File: config.mk
export PLATFORM = ihp-sg13g2
export DESIGN_NAME = execute_memory_register
export DESIGN_NICKNAME = d
export VERILOG_FILES = /design/src/rtl/execute_pkg.sv /design/src/rtl/condition_flags_reg.sv /design/src/rtl/execute_memory_register.sv
export SDC_FILE = /design/constraint.sdc
export NUM_CORES = 1
export LEC_CHECK = 0
export ABC_AREA = 1
export BUFFER_PORTS_ARGS = -buffer_cell sg13g2_buf_4
export CAP_MARGIN = 25
export CORE_UTILIZATION = 51
export CTS_CLUSTER_SIZE = 5
export DETAILED_ROUTE_END_ITERATION = 10
export GPL_TIMING_DRIVEN = 0
export PLACE_DENSITY = 0.9
export SETUP_SLACK_MARGIN = 0.5
export SYNTH_ARGS = -nofsm -noshare
export SYNTH_HDL_FRONTEND = slang
export SYNTH_SLANG_ARGS = --single-unit
File: constraint.sdc
create_clock -name clk -period 3.8 [get_ports clk]
set_input_delay 0.76 -clock clk [delete_from_list [all_inputs] [get_ports clk]]
set_output_delay 0.76 -clock clk [all_outputs]
set_load 0.02 [all_outputs]
File: src/rtl/execute_pkg.sv
// Shared types for the EX->MEM boundary: the pipeline bundle and
// the architectural NZVC flag set.
package execute_pkg;

   localparam int SCALAR_DATA_WIDTH = 48;
   localparam int REGNUM            = 16;
   localparam int RD_WIDTH          = $clog2(REGNUM);
   localparam int STALL_CNT_WIDTH   = 16;

   typedef struct packed {
      logic                         valid;
      logic [SCALAR_DATA_WIDTH-1:0] aluOut;
      logic [SCALAR_DATA_WIDTH-1:0] storeData;
      logic [RD_WIDTH-1:0]          rd;
      logic                         regWrite;
      logic                         memRead;
      logic                         memWrite;
      logic                         isScalar;
   } ex_mem_bundle_t;

   localparam ex_mem_bundle_t BUBBLE = '0;

   typedef struct packed {
      logic n;
      logic z;
      logic v;
      logic c;
   } flags_t;

endpackage

File: src/rtl/condition_flags_reg.sv
// Architectural NZVC register; loads only when the enclosing
// stage commits a flag-writing instruction.
module condition_flags_reg
   import execute_pkg::*;
(
   input  logic   clk,
   input  logic   rst,
   input  logic   load,
   input  flags_t flagsIn,
   output flags_t flags
);

   always_ff @(posedge clk or negedge rst) begin
      if (!rst)
         flags <= '0;
      else if (load)
         flags <= flagsIn;
   end

endmodule

File: src/rtl/execute_memory_register.sv
// EX->MEM pipeline register with stall/flush, NZVC ownership,
// MEM-stage forwarding taps and a saturating stall counter.
module execute_memory_register
   import execute_pkg::*;
(
   input  logic                         clk,
   input  logic                         rst,
   input  logic                         stall,
   input  logic                         flush,
   input  logic                         exValid,
   input  logic [SCALAR_DATA_WIDTH-1:0] exOut,
   input  logic [SCALAR_DATA_WIDTH-1:0] exStoreData,
   input  logic [RD_WIDTH-1:0]          exRd,
   input  logic                         exRegWrite,
   input  logic                         exMemRead,
   input  logic                         exMemWrite,
   input  logic                         exIsScalar,
   input  logic                         exFlagWrite,
   input  logic                         exN,
   input  logic                         exZ,
   input  logic                         exV,
   input  logic                         exC,
   output logic                         memValid,
   output logic [SCALAR_DATA_WIDTH-1:0] memAluOut,
   output logic [SCALAR_DATA_WIDTH-1:0] memStoreData,
   output logic [RD_WIDTH-1:0]          memRd,
   output logic                         memRegWrite,
   output logic                         memMemRead,
   output logic                         memMemWrite,
   output logic                         memIsScalar,
   output logic                         flagN,
   output logic                         flagZ,
   output logic                         flagV,
   output logic                         flagC,
   output logic                         fwdValid,
   output logic [RD_WIDTH-1:0]          fwdRd,
   output logic [SCALAR_DATA_WIDTH-1:0] fwdData,
   output logic [STALL_CNT_WIDTH-1:0]   stallCount
);

   ex_mem_bundle_t memQ;
   ex_mem_bundle_t memD;
   ex_mem_bundle_t exBundle;
   flags_t         flags;
   logic           flagLoad;

   always_comb begin
      exBundle           = BUBBLE;
      exBundle.valid     = 1'b1;
      exBundle.aluOut    = exOut;
      exBundle.storeData = exStoreData;
      exBundle.rd        = exRd;
      exBundle.regWrite  = exRegWrite;
      exBundle.memRead   = exMemRead;
      exBundle.memWrite  = exMemWrite;
      exBundle.isScalar  = exIsScalar;
   end

   // flush beats stall beats capture; an empty EX slot is a bubble
   always_comb begin
      memD = memQ;
      priority case (1'b1)
         flush:    memD = BUBBLE;
         stall:    memD = memQ;
         !exValid: memD = BUBBLE;
         default:  memD = exBundle;
      endcase
   end

   always_ff @(posedge clk or negedge rst) begin
      if (!rst)
         memQ <= BUBBLE;
      else
         memQ <= memD;
   end

   assign flagLoad = exValid & exFlagWrite & ~stall & ~flush;

   condition_flags_reg uFlags (
      .clk     (clk),
      .rst     (rst),
      .load    (flagLoad),
      .flagsIn ('{n: exN, z: exZ, v: exV, c: exC}),
      .flags   (flags)
   );

   always_ff @(posedge clk or negedge rst) begin
      if (!rst)
         stallCount <= '0;
      else if (stall && (stallCount != '1))
         stallCount <= stallCount + STALL_CNT_WIDTH'(1);
   end

   assign memValid     = memQ.valid;
   assign memAluOut    = memQ.aluOut;
   assign memStoreData = memQ.storeData;
   assign memRd        = memQ.rd;
   assign memRegWrite  = memQ.regWrite;
   assign memMemRead   = memQ.memRead;
   assign memMemWrite  = memQ.memWrite;
   assign memIsScalar  = memQ.isScalar;

   assign flagN = flags.n;
   assign flagZ = flags.z;
   assign flagV = flags.v;
   assign flagC = flags.c;

   // loads are not forwardable: their value only exists after MEM
   assign fwdValid = memQ.valid & memQ.regWrite & ~memQ.memRead;
   assign fwdRd    = memQ.rd;
   assign fwdData  = memQ.aluOut;

endmodule

Word level (Yosys, flattened, before mapping)

Index checks and enable logic that the tools add are counted.
W data, S select, Z words.

Register bits: 125
Input port bits: 114
Output and inout port bits: 178

Equal/unequal tests: 2
$add $sub $neg: 1
Mux-type cells: 3
Bitwise logic cells: 8
Reductions and logical operators: 1

Operators by type and width:

| kind                    | count |
|---|---|
| $mux W105               | 3 |
| $add A16 B1 Y16 const B | 1 |
| $ne A16 B16 Y1 const B  | 1 |
| $and A1 B1 Y1           | 5 |
| $not A1 Y1              | 3 |
| $ne A2 B1 Y1 const B    | 1 |
| $logic_and A1 B1 Y1     | 1 |

Logic depth before layout (Yosys ltp)

Gate-level depths: netlist of the first run.

Depth after elaboration: 3
Mapped depth: 11
Mapped depth without buffers: 10

Cells and area by module

Synthesis of the first run repeated with hierarchy kept, for this count alone.

Cells, all modules: 623
Area total of the unflattened synthesis: 9962.9 um2

By module, submodules not included:

| module                  | cells an instance | seq. area each (um2) | area an instance (um2) | instances |
|---|---|---|---|---|
| execute_memory_register | 606               | 5927.6               | 9639.9                 | 1 |
| condition_flags_reg     | 17                | 196.0                | 323.0                  | 1 |

Worst setup path before layout of the first run

OpenSTA, ideal clock, no wires.

Kind: register to register
From: reg stallCount[0]
To: reg stallCount[4]
Library setup time: 118 ps
Slack: 2015 ps
Data arrival time: 1667 ps
Stages on the path, launching flop included: 12
Cells stage by stage: dfrbpq_1 > nand2_2 > nor3_2 > nand4_1 > nor3_2 > nand3_1 > nor3_2 > nand3_1 > nand2_2 > buf_8 > nand2_2 > nand2_1

Word-level cells in the longest chain between the ends: 2
Elaborated cells between the ends (all ways): 3
Those cells by class: 1 x add/sub; 1 x eq/ne; 1 x reduce/logical

RTL lines:

| element                                                                 | line                          | source |
|---|---|---|
| start, declared                                                         | execute_memory_register.sv:38 | `output logic [STALL_CNT_WIDTH-1:0] stallCount` |
| start signal, assigned                                                  | execute_memory_register.sv:91 | `stallCount <= stallCount + STALL_CNT_WIDTH'(1);` |
| parallel branches: the longest is 2 deep, another holds $add A16 B1 Y16 | -                             |  |

Several ways; the timed one is not identified.
A chain may end at the register's enable or synchronous reset.

Worst setup path in the final report of the first run

From: reg stallCount[0]
To: reg stallCount[9]

The elaborated chain is that of the path after synthesis.

==> summary.md, run 1 <==
| Metric | Value |
|---|---|
| Crit path cell chain | `nand2_2, nor3_2, nand4_1, nor3_2, nand3_1, nor3_2, nand3_1, nand2_2, buf_8, buf_1, nand2_2, nand2_1` |
| Sequential-to-total area share from yosys stat | `0.617` |
| Final Util | `0.845` |
| Worst Setup End Kind | `flop` |
| Die Footprint | `between 0.03 and 0.04 mm^2` |
| TritonCTS clock tree | `done` |
| Final hold violation count | `0` |
| Dpl hpwl | `between 20,000 and 25,000 um` |
| Worst-path maximum fanout | `8` |
| RSZ-0062 raised after global routing | `no` |
| Clk_skew | `approximately 3.6 ps` |
| Sw frac | `0.182` |
| Syn Nets | `730` |
| Hold path cells | `2` |
| Ports | `between 200 and 300` |
| Critical path type | `reg2reg` |
| Routed Antenna Nets | `0` |
| Most frequent cells in the layout | `291 x buf_4, 126 x nand2_1, 125 x dfrbpq_1` |
| Syn-to-layout area delta | `61.3%` |
| Register share of total power | `0.473` |
| Post-Syn Area | `0.00992 mm^2` |
| Leak | `about 360 nW` |
| XOR/XNOR Fraction of Synth Area | `0.0102` |
| Post-Place Cells | `953` |
| Non-filler instance count after layout | `about 1,000` |
| Number of diodes | `0` |
| Crit-path leading delay family | `simple AND/OR/NAND/NOR gates` |
| Vias per cell | `around 5.5` |
| CP max stage delay | `~300 ps` |
| Clock slew at reported path FFs | `20 ps` |
| Die X | `~170 um` |
| Clock network power share | `0.434` |
| Die H | `roughly 170 um` |
| Max-fanout violation count | `1` |
| # DRC | `0` |
| Htree depth | `5` |
| Simple-Gate Fraction of Synth Area | `0.140` |
| Fin crit share | `0.649` |
| # Taps | `0` |
| Tot Pwr | `slightly above 4 mW` |
| TritonCTS buffer count | `49` |
| Initial Utilization | `0.524` |
| Psw | `~740 uW` |
| Worst slack, placed | `around 1400 ps` |
| Initial antenna violation count | `0` |
| Worst Hold Class | `reg2reg` |
| WP depth | `12` |
| Compound-Gate Fraction of Synth Area | `0.102` |
| Pwr/cell area | `253 mW/mm^2` |
| Crit path required time | `between 4000 and 5000 ps` |
| Internal Power | `approximately 3.3 mW` |
| Library cells used by synthesis | `20` |
| Worst path slowest cell | `nand3_1` |
| Drt initial violations | `342` |
| Pin count of the biggest net entering global routing | `17` |
| Tmin final | `around 2500 ps` |
| Clock Tree Buf Depth | `3` |
| Placer Congestion | `slightly below 0.6` |
| Cts hold-fix bufs | `0` |
| CTS resizes | `0` |
| Core Box Area | `0.0189 mm^2` |
| Layout cell share with drive strength beyond 1 | `0.355` |
| Port bufs | `~290` |
| Failing checks | `fanout limit` |
| Mapped Cells | `~600` |
| WL final | `between 30,000 and 40,000 um` |
| First-pass GRT wire length | `45,400 um` |
| Sink Count | `approximately 130` |
| WHS | `287 ps` |
| GRT Overall Usage | `0.135` |
| Vias in the first global route | `~5,600` |
| Std-Cell Rows | `36` |
| Arrival time of the worst setup path | `approximately 2700 ps` |
| Peak VDD IR | `0.00347 V` |
| Max cap viols | `0` |
| Slew margin rel. | `0.881` |
| Postcts setup bufs | `0` |
| Post-route cell area | `around 0.016 mm^2` |
| Syn. warnings | `1` |
| Fillers | `642` |
| Largest family of logic cells by synthesized area | `simple AND/OR/NAND/NOR gates` |
| # nets final | `1,118` |
| Post-route setup slack | `1330 ps` |
| Clock root cell | `buf_8` |
| Startpoint types | `flop` |
| Total global routing overflow | `0` |
| Setup Viol. Count Final | `0` |
| Syn_area_per_cell | `around 16 um^2` |
| Slew Viols, Final | `0` |
| Commonest non-fill, non-tap cell in the layout | `buf_4` |
| Status | `complete, but fails checks` |
| Pin slew with the least headroom to its limit | `a little under 300 ps` |
| Synthesis-stage register bit count | `125` |
| Setup_tns | `0 ps` |
| Mux share of post-synthesis cell area | `0.00732` |
| Routed vias | `5,521` |
| Comb pwr share | `0.093` |
| Placement-stage cell area | `around 0.014 mm^2` |
| Worst reg2reg path depth | `12` |
| Wire per inst | `30.5 um` |
| Fmax | `just over 400 MHz` |
| WP buf/inv | `2` |
| Pre-antenna DRT Iters | `5` |
| Clock latency on the worst-skew pair | `360 ps` |
-- layer usage --
| layer | vias to the layer above | part of all wire | routed length (um) | track usage |
|---|---|---|---|---|
| Metal5 | - | 0 | 0 | 0 |
| Metal4 | 0 | 0.050 | 1550 | 0.0104 |
| Metal3 | 186 | 0.40 | 12300 | 0.186 |
| Metal2 | 2618 | 0.55 | 16900 | 0.364 |
| Metal1 | 2717 | - | - | - |
-- power by group through the flow --
stage	Clock, mW	Combinational, mW	Sequential [mW]
after floorplan	0	0.0993	1.96
after global placement	0	0.346	1.92
after detailed placement	0	0.368	1.93
after CTS	1.76	0.377	1.92
after global routing	1.83	0.399	1.92
final	1.76	0.375	1.92
-- cell type report --
class / count / area [um^2] / share of cell area
buffer: 79 / 591 / 0.0370
clock buffer: 49 / 1500 / 0.0940
clock inverter: 3 / 16.3 / 0.00102
inverter: 115 / 626 / 0.0391
multi-input combinational: 297 / 2580 / 0.161
sequential: 125 / 6120 / 0.383
timing repair buffer: 337 / 4560 / 0.285
-- synthesized netlist by cell type, drive strengths merged --
library cell  instances  area share
nor2                  6      0.0044
a21o                  1      0.0013
buf                  79       0.060
o21ai               107       0.098
mux2                  4      0.0073
xor2                  3      0.0044
nand2b                2      0.0018
dfrbpq              125        0.62
nor2b                 6      0.0055
nand3                18       0.016
inv                 115       0.063
nand2               138        0.11
nor3                  4      0.0059
nand4                 1      0.0011
a21oi                 3      0.0027
xnor2                 4      0.0059
-- registers in the layout (all words and copies together) (netlist names) --
register and count:
memRegWrite 1, memValid 1, memMemRead 1, memIsScalar 1, memMemWrite 1, stallCount 16
uFlags.flags 4, memStoreData 48, fwdData 48, fwdRd 4
-- worst reg2reg max path, stage delays in order, from the launching register on --
cell,delay [ps]
dfrbpq_1,240
nand2_2,110
nor3_2,170
nand4_1,270
nor3_2,200
nand3_1,240
nor3_2,220
nand3_1,300
nand2_2,140
buf_8,110
buf_1,230
nand2_2,80
nand2_1,50
-- cell families after synthesis --
| family | Yosys count |
|---|---|
| compound gates | 111 |
| xor+xnor | 7 |
| buf+inv | 194 |
| flops | 125 |
| mux | 4 |
| simple gates | 175 |
-- final timing paths --
check	endpoint	slack, ps	start
max	stallCount[9]	1330	stallCount[0]
max reg2reg	stallCount[9]	1330	stallCount[0]
min	memStoreData[22]	290	memStoreData[22]
min reg2reg	memStoreData[22]	290	memStoreData[22]
min in group asynchronous	memStoreData[20]	940	rst
max in group asynchronous	fwdData[47]	2020	rst
Power figures use the tool's default switching activity.
==> run 2: changes to the inputs <==
--- a/config.mk
+++ b/config.mk
@@ -8,11 +8,11 @@
 export ABC_AREA = 1
 export BUFFER_PORTS_ARGS = -buffer_cell sg13g2_buf_4
 export CAP_MARGIN = 25
-export CORE_UTILIZATION = 51
+export CORE_UTILIZATION = 48
 export CTS_CLUSTER_SIZE = 5
 export DETAILED_ROUTE_END_ITERATION = 10
 export GPL_TIMING_DRIVEN = 0
-export PLACE_DENSITY = 0.9
+export PLACE_DENSITY = 0.86
 export SETUP_SLACK_MARGIN = 0.5
 export SYNTH_ARGS = -nofsm -noshare
 export SYNTH_HDL_FRONTEND = slang
==> constraint.sdc (replaced) <==
create_clock -name clk -period 2.3 [get_ports clk]
set_input_delay 0.46 -clock clk [delete_from_list [all_inputs] [get_ports clk]]
set_output_delay 0.46 -clock clk [all_outputs]
set_load 0.02 [all_outputs]
==> summary.md, run 2 (same netlist as run 1, synthesis figures left out) <==
| Metric | Value |
|---|---|
| Layout cell share with drive strength beyond 1 | `0.354` |
| Pre-antenna DRT Iters | `5` |
| Worst slack, placed | `-46.7 ps` |
| Clock network power share | `0.434` |
| Fin crit share | `0.789` |
| Comb pwr share | `0.094` |
| WHS | `about 260 ps` |
| WL final | `30,100 um` |
| Max cap viols | `0` |
| Commonest non-fill, non-tap cell in the layout | `buf_4` |
| Startpoint types | `flop` |
| Fillers | `741` |
| Critical path type | `reg2reg` |
| First-pass GRT wire length | `between 40,000 and 50,000 um` |
| Worst path slowest cell | `dfrbpq_2` |
| Dpl hpwl | `22,200 um` |
| Port bufs | `~290` |
| Core Box Area | `0.0200 mm^2` |
| # DRC | `0` |
| Htree depth | `5` |
| Syn-to-layout area delta | `63.5%` |
| Clk_skew | `approximately 2.3 ps` |
| Routed Antenna Nets | `0` |
| Pin count of the biggest net entering global routing | `17` |
| Worst Setup End Kind | `flop` |
| Placer Congestion | `roughly 0.57` |
| Max-fanout violation count | `1` |
| Slew margin rel. | `0.886` |
| Die X | `between 150 and 200 um` |
| Vias per cell | `roughly 5.3` |
| Pin slew with the least headroom to its limit | `approximately 290 ps` |
| Metal3 Wirelength | `about 13,000 um` |
| DR WL Metal4 | `1080 um` |
| CP max stage delay | `200 ps` |
| Worst R2R Start | `stallCount[0]` |
| Total global routing overflow | `0` |
| TritonCTS clock tree | `done` |
| Sw frac | `0.183` |
| Clock Tree Buf Depth | `3` |
| Std-Cell Rows | `37` |
| Ports | `292` |
| Initial antenna violation count | `0` |
| Psw | `1.22 mW` |
| Final hold violation count | `0` |
| Register share of total power | `0.472` |
| Pwr/cell area | `414 mW/mm^2` |
| Vias in the first global route | `5,445` |
| Worst-path maximum fanout | `5` |
| Cts hold-fix bufs | `0` |
| Slew Viols, Final | `0` |
| GRT Overall Usage | `0.123` |
| Die Footprint | `0.0320 mm^2` |
| Sink Count | `125` |
| Hold path start | `exOut[36]` |
| Clock latency on the worst-skew pair | `approximately 360 ps` |
| Arrival time of the worst setup path | `2050 ps` |
| Critical Path Start | `stallCount[0]` |
| Die H | `between 150 and 200 um` |
| Drt initial violations | `about 270` |
| Failing checks | `fanout limit` |
| Post-route setup slack | `between 400 and 500 ps` |
| Wire length on Metal2 | `roughly 16,000 um` |
| Setup Viol. Count Final | `0` |
| Leak | `413 nW` |
| TritonCTS buffer count | `a little under 50` |
| Wire per inst | `between 20 and 30 um` |
| CP most frequent cell | `buf_1` |
| Clock slew at reported path FFs | `approximately 30 ps` |
| Crit path required time | `roughly 2500 ps` |
| Status | `complete, but fails checks` |
| Clock root cell | `buf_8` |
| Routed vias | `5,429` |
| Initial Utilization | `0.496` |
| Most frequent cells in the layout | `292 x buf_4, 147 x buf_1, 126 x nand2_1` |
| Peak VDD IR | `0.00527 V` |
| Number of diodes | `0` |
| Fmax | `around 550 MHz` |
| RSZ-0062 raised after global routing | `yes` |
| Internal Power | `approximately 5.5 mW` |
| Worst Hold Class | `in2reg` |
| # nets final | `~1,100` |
| Crit path cell chain | `nand2_2, nor3_2, nand4_1, buf_1, buf_1, buf_1, buf_1, buf_1, buf_1, buf_1, buf_1, buf_1, buf_1, buf_1, buf_2, o21ai_1, nor2b_1, nand3_1, nand2_1` |
| Tmin final | `between 1500 and 2000 ps` |
| # Taps | `0` |
| Tot Pwr | `about 6.7 mW` |
[run 2: critical path: cells and delay by family (launching register included)]
kind	cells	cell delay (ps)
compound gates	1	80
simple gates	6	580
buf+inv	12	840
flops	1	200
[run 2: per-layer routing]
| metal | vias up | GRT usage | share of wire |
|---|---|---|---|
| Metal1 | 2772 | - | - |
| Metal2 | 2505 | 0.317 | 0.54 |
| Metal3 | 148 | 0.180 | 0.42 |
| Metal4 | 4 | 0.00792 | 0.036 |
| Metal5 | - | 0 | 0.0014 |
[run 2: path summary, 6_finish.rpt]
path | to | slack [ps] | cells after the start
hold / removal | fwdData[36] | 260 | 3
setup reg to reg | stallCount[8] | 480 | 19
hold reg to reg | memStoreData[22] | 290 | 2
setup / recovery | stallCount[8] | 480 | 19
min in group asynchronous | stallCount[9] | 500 | 2
max in group asynchronous | stallCount[15] | 1250 | 4
[run 2: power by group through the flow]
| stage | logic [mW] | clock network (mW) | registers (mW) |
|---|---|---|---|
| floorplan | 0.164 | 0 | 3.24 |
| global placement | 0.572 | 0 | 3.18 |
| detailed placement | 0.604 | 0 | 3.18 |
| CTS | 0.617 | 2.91 | 3.17 |
| global route | 0.671 | 3.02 | 3.18 |
| finish | 0.627 | 2.91 | 3.17 |
[run 2: layout make-up]
type,count,area (um^2),share of cell area
flip-flops and latches,125,6130,0.378
repair buffers,365,4770,0.294
multi-input cells,297,2580,0.159
clock buffers,49,1500,0.0927
inverters,115,628,0.0387
plain buffers,79,591,0.0365
clock inverters,3,16.3,0.00101
[run 2: per-stage QoR]
stage / setup TNS [ps] / utilization / cell area, um^2 / instances
global placement: 0 / 0.707 / 14100 / 907
floorplan: 0 / - / 9920 / 616
finish: 0 / 0.811 / 16200 / 1033
detailed placement: -295 / 0.724 / 14500 / 953
CTS: 0 / 0.807 / 16100 / 1023
global route: 0 / 0.811 / 16200 / 1033
[run 2: timing repair]
item                       4_1_cts  5_1_grt
gates resized for setup          4        6
pin swaps                        7        8
setup endpoints to repair       15       10
cloned                           0        0
setup buffers                   18       10
==> run 3: changes to the inputs <==
==> constraint.sdc (replaced) <==
create_clock -name clk -period 1.8 [get_ports clk]
set_input_delay 0.36 -clock clk [delete_from_list [all_inputs] [get_ports clk]]
set_output_delay 0.36 -clock clk [all_outputs]
set_load 0.02 [all_outputs]
==> summary.md, run 3 (same netlist as run 1, synthesis figures left out) <==
| Metric | Value |
|---|---|
| Die H | `~180 um` |
| Syn-to-layout area delta | `67.1%` |
| # nets final | `between 1,000 and 1,500` |
| Non-filler instance count after layout | `between 1,000 and 1,500` |
| Crit path required time | `2050 ps` |
| CP max stage delay | `roughly 190 ps` |
| Slew Viols, Final | `0` |
| Pre-antenna DRT Iters | `5` |
| Die X | `179 um` |
| Fmax | `around 550 MHz` |
| Clk_skew | `~13 ps` |
| Max-fanout violation count | `1` |
| Drt initial violations | `496` |
| CP most frequent cell | `buf_1` |
| Worst slack, placed | `-459 ps` |
| TritonCTS clock tree | `done` |
| Max cap viols | `0` |
| Die Footprint | `0.0320 mm^2` |
| Internal Power | `roughly 7 mW` |
| Post-route setup slack | `-34.7 ps` |
| Sw frac | `0.190` |
| Worst path slowest cell | `dfrbpq_2` |
| Clock root cell | `buf_8` |
| Fillers | `687` |
| Tmin final | `~1800 ps` |
| First-pass GRT wire length | `around 46,000 um` |
| Slew margin rel. | `0.876` |
| Fin crit share | `1.02` |
| WL final | `33,700 um` |
| GRT Overall Usage | `0.132` |
| Total global routing overflow | `0` |
| Psw | `between 1.5 and 2 mW` |
| Worst Hold Class | `in2reg` |
| Clock network power share | `0.436` |
| Critical Path Start | `stallCount[0]` |
| Critical path type | `reg2reg` |
| Port bufs | `around 290` |
| Worst-path maximum fanout | `2` |
| Vias in the first global route | `approximately 5,700` |
| Crit-path leading delay family | `buffers and inverters` |
| Status | `complete, but fails checks` |
| Peak VDD IR | `~0.017 V` |
| Clock slew at reported path FFs | `30 ps` |
| Sink Count | `roughly 130` |
| Routed Antenna Nets | `0` |
| Routed vias | `5,874` |
| Cts hold-fix bufs | `0` |
| Number of diodes | `0` |
| WP buf/inv | `12` |
| Comb pwr share | `0.098` |
| Register share of total power | `0.466` |
| Failing checks | `fanout limit, setup timing` |
| Pin count of the biggest net entering global routing | `17` |
| Post-Place Cells | `~950` |
| Pwr/cell area | `about 520 mW/mm^2` |
| # DRC | `0` |
| Layout cell share with drive strength beyond 1 | `0.373` |
| Dpl hpwl | `between 20,000 and 25,000 um` |
| Placer Congestion | `a little under 0.6` |
| Htree depth | `5` |
| Pin slew with the least headroom to its limit | `310 ps` |
| Ports | `~290` |
| Hold path start | `exStoreData[21]` |
| Most frequent cells in the layout | `291 x buf_4, 152 x buf_1, 121 x dfrbpq_1` |
| Std-Cell Rows | `37` |
| Commonest non-fill, non-tap cell in the layout | `buf_4` |
| # Taps | `0` |
| Core Box Area | `between 0.02 and 0.025 mm^2` |
| Initial Utilization | `0.496` |
| Wire per inst | `31.9 um` |
| Startpoint types | `flop` |
| Clock Tree Buf Depth | `3` |
| Vias per cell | `approximately 5.6` |
| RSZ-0062 raised after global routing | `yes` |
| Worst Setup End Kind | `flop` |
| Setup Viol. Count Final | `3` |
| Final hold violation count | `0` |
| Arrival time of the worst setup path | `2080 ps` |
| Leak | `between 400 and 500 nW` |
| TritonCTS buffer count | `roughly 50` |
| Clock latency on the worst-skew pair | `between 300 and 400 ps` |
| Crit path cell chain | `nand2_2, nor3_2, nand4_1, buf_1, buf_1, buf_1, buf_1, buf_1, buf_1, buf_1, buf_1, buf_1, buf_1, buf_1, buf_2, o21ai_1, nor2b_1, nand3_1, nand2_1` |
| Worst R2R Start | `stallCount[0]` |
| Initial antenna violation count | `0` |
## run 3: path summary, 6_finish.rpt
| check | end | slack [ps] | cells after the start |
|---|---|---|---|
| setup reg to reg | stallCount[8] | -30 | 19 |
| hold reg to reg | memStoreData[8] | 290 | 2 |
| max in group asynchronous | fwdData[34] | 660 | 5 |
| hold / removal | memStoreData[21] | 170 | 3 |
| min in group asynchronous | memStoreData[43] | 320 | 2 |
| setup / recovery | stallCount[8] | -30 | 19 |
## run 3: metal layers
metal | GRT usage | wire [um] | part of all wire | vias to the layer above
Metal5 | 0 | 0 | 0 | -
Metal4 | 0.00806 | 1740 | 0.052 | 0
Metal2 | 0.356 | 18600 | 0.55 | 2848
Metal1 | - | - | - | 2811
Metal3 | 0.183 | 13300 | 0.39 | 215
## run 3: final cells by class
type	instances	area [um^2]	area share
Buffer	79	610	0.0368
Clock buffer	51	1520	0.0916
Clock inverter	3	16.3	0.000985
Inverter	115	626	0.0378
Multi-Input combinational cell	297	2620	0.158
Sequential cell	125	6130	0.370
Timing Repair Buffer	385	5060	0.305
## run 3: metrics by stage
| stage | util | area, um^2 | setup TNS [ps] | hold slack, ps | total power, mW |
|---|---|---|---|---|---|
| 4_1_cts | 0.825 | 16500 | 0 | 155 | 8.61 |
| 6_report | 0.829 | 16600 | -51.8 | 167 | 8.69 |
| 5_1_grt | 0.829 | 16600 | -999 | 133 | 8.90 |
| 3_3_place_gp | 0.707 | 14200 | -2020 | 280 | 4.80 |
| 3_5_place_dp | 0.724 | 14500 | -4780 | 285 | 4.85 |
| 2_1_floorplan | - | 9930 | 0 | 316 | 4.35 |
## run 3: power groups by stage
stage | Sequential, mW | Clock [mW] | Combinational [mW]
floorplan | 4.14 | 0 | 0.210
global placement | 4.07 | 0 | 0.732
detailed placement | 4.08 | 0 | 0.772
CTS | 4.04 | 3.74 | 0.824
global route | 4.06 | 3.94 | 0.902
finish | 4.05 | 3.79 | 0.851
## run 3: repair_timing
item,4_1_cts,5_1_grt
endpoints found under the setup margin,31,68
resized for setup,23,17
setup buffers,43,5
pin swaps,13,14
## run 3: worst reg2reg max path, stage delays in order, from the launching register on
cell	delay (ps)
dfrbpq_2	190
nand2_2	80
nor3_2	100
nand4_1	170
buf_1	110
buf_1	70
buf_1	60
buf_1	60
buf_1	70
buf_1	60
buf_1	60
buf_1	60
buf_1	70
buf_1	70
buf_1	70
buf_2	80
o21ai_1	80
nor2b_1	120
nand3_1	90
nand2_1	60
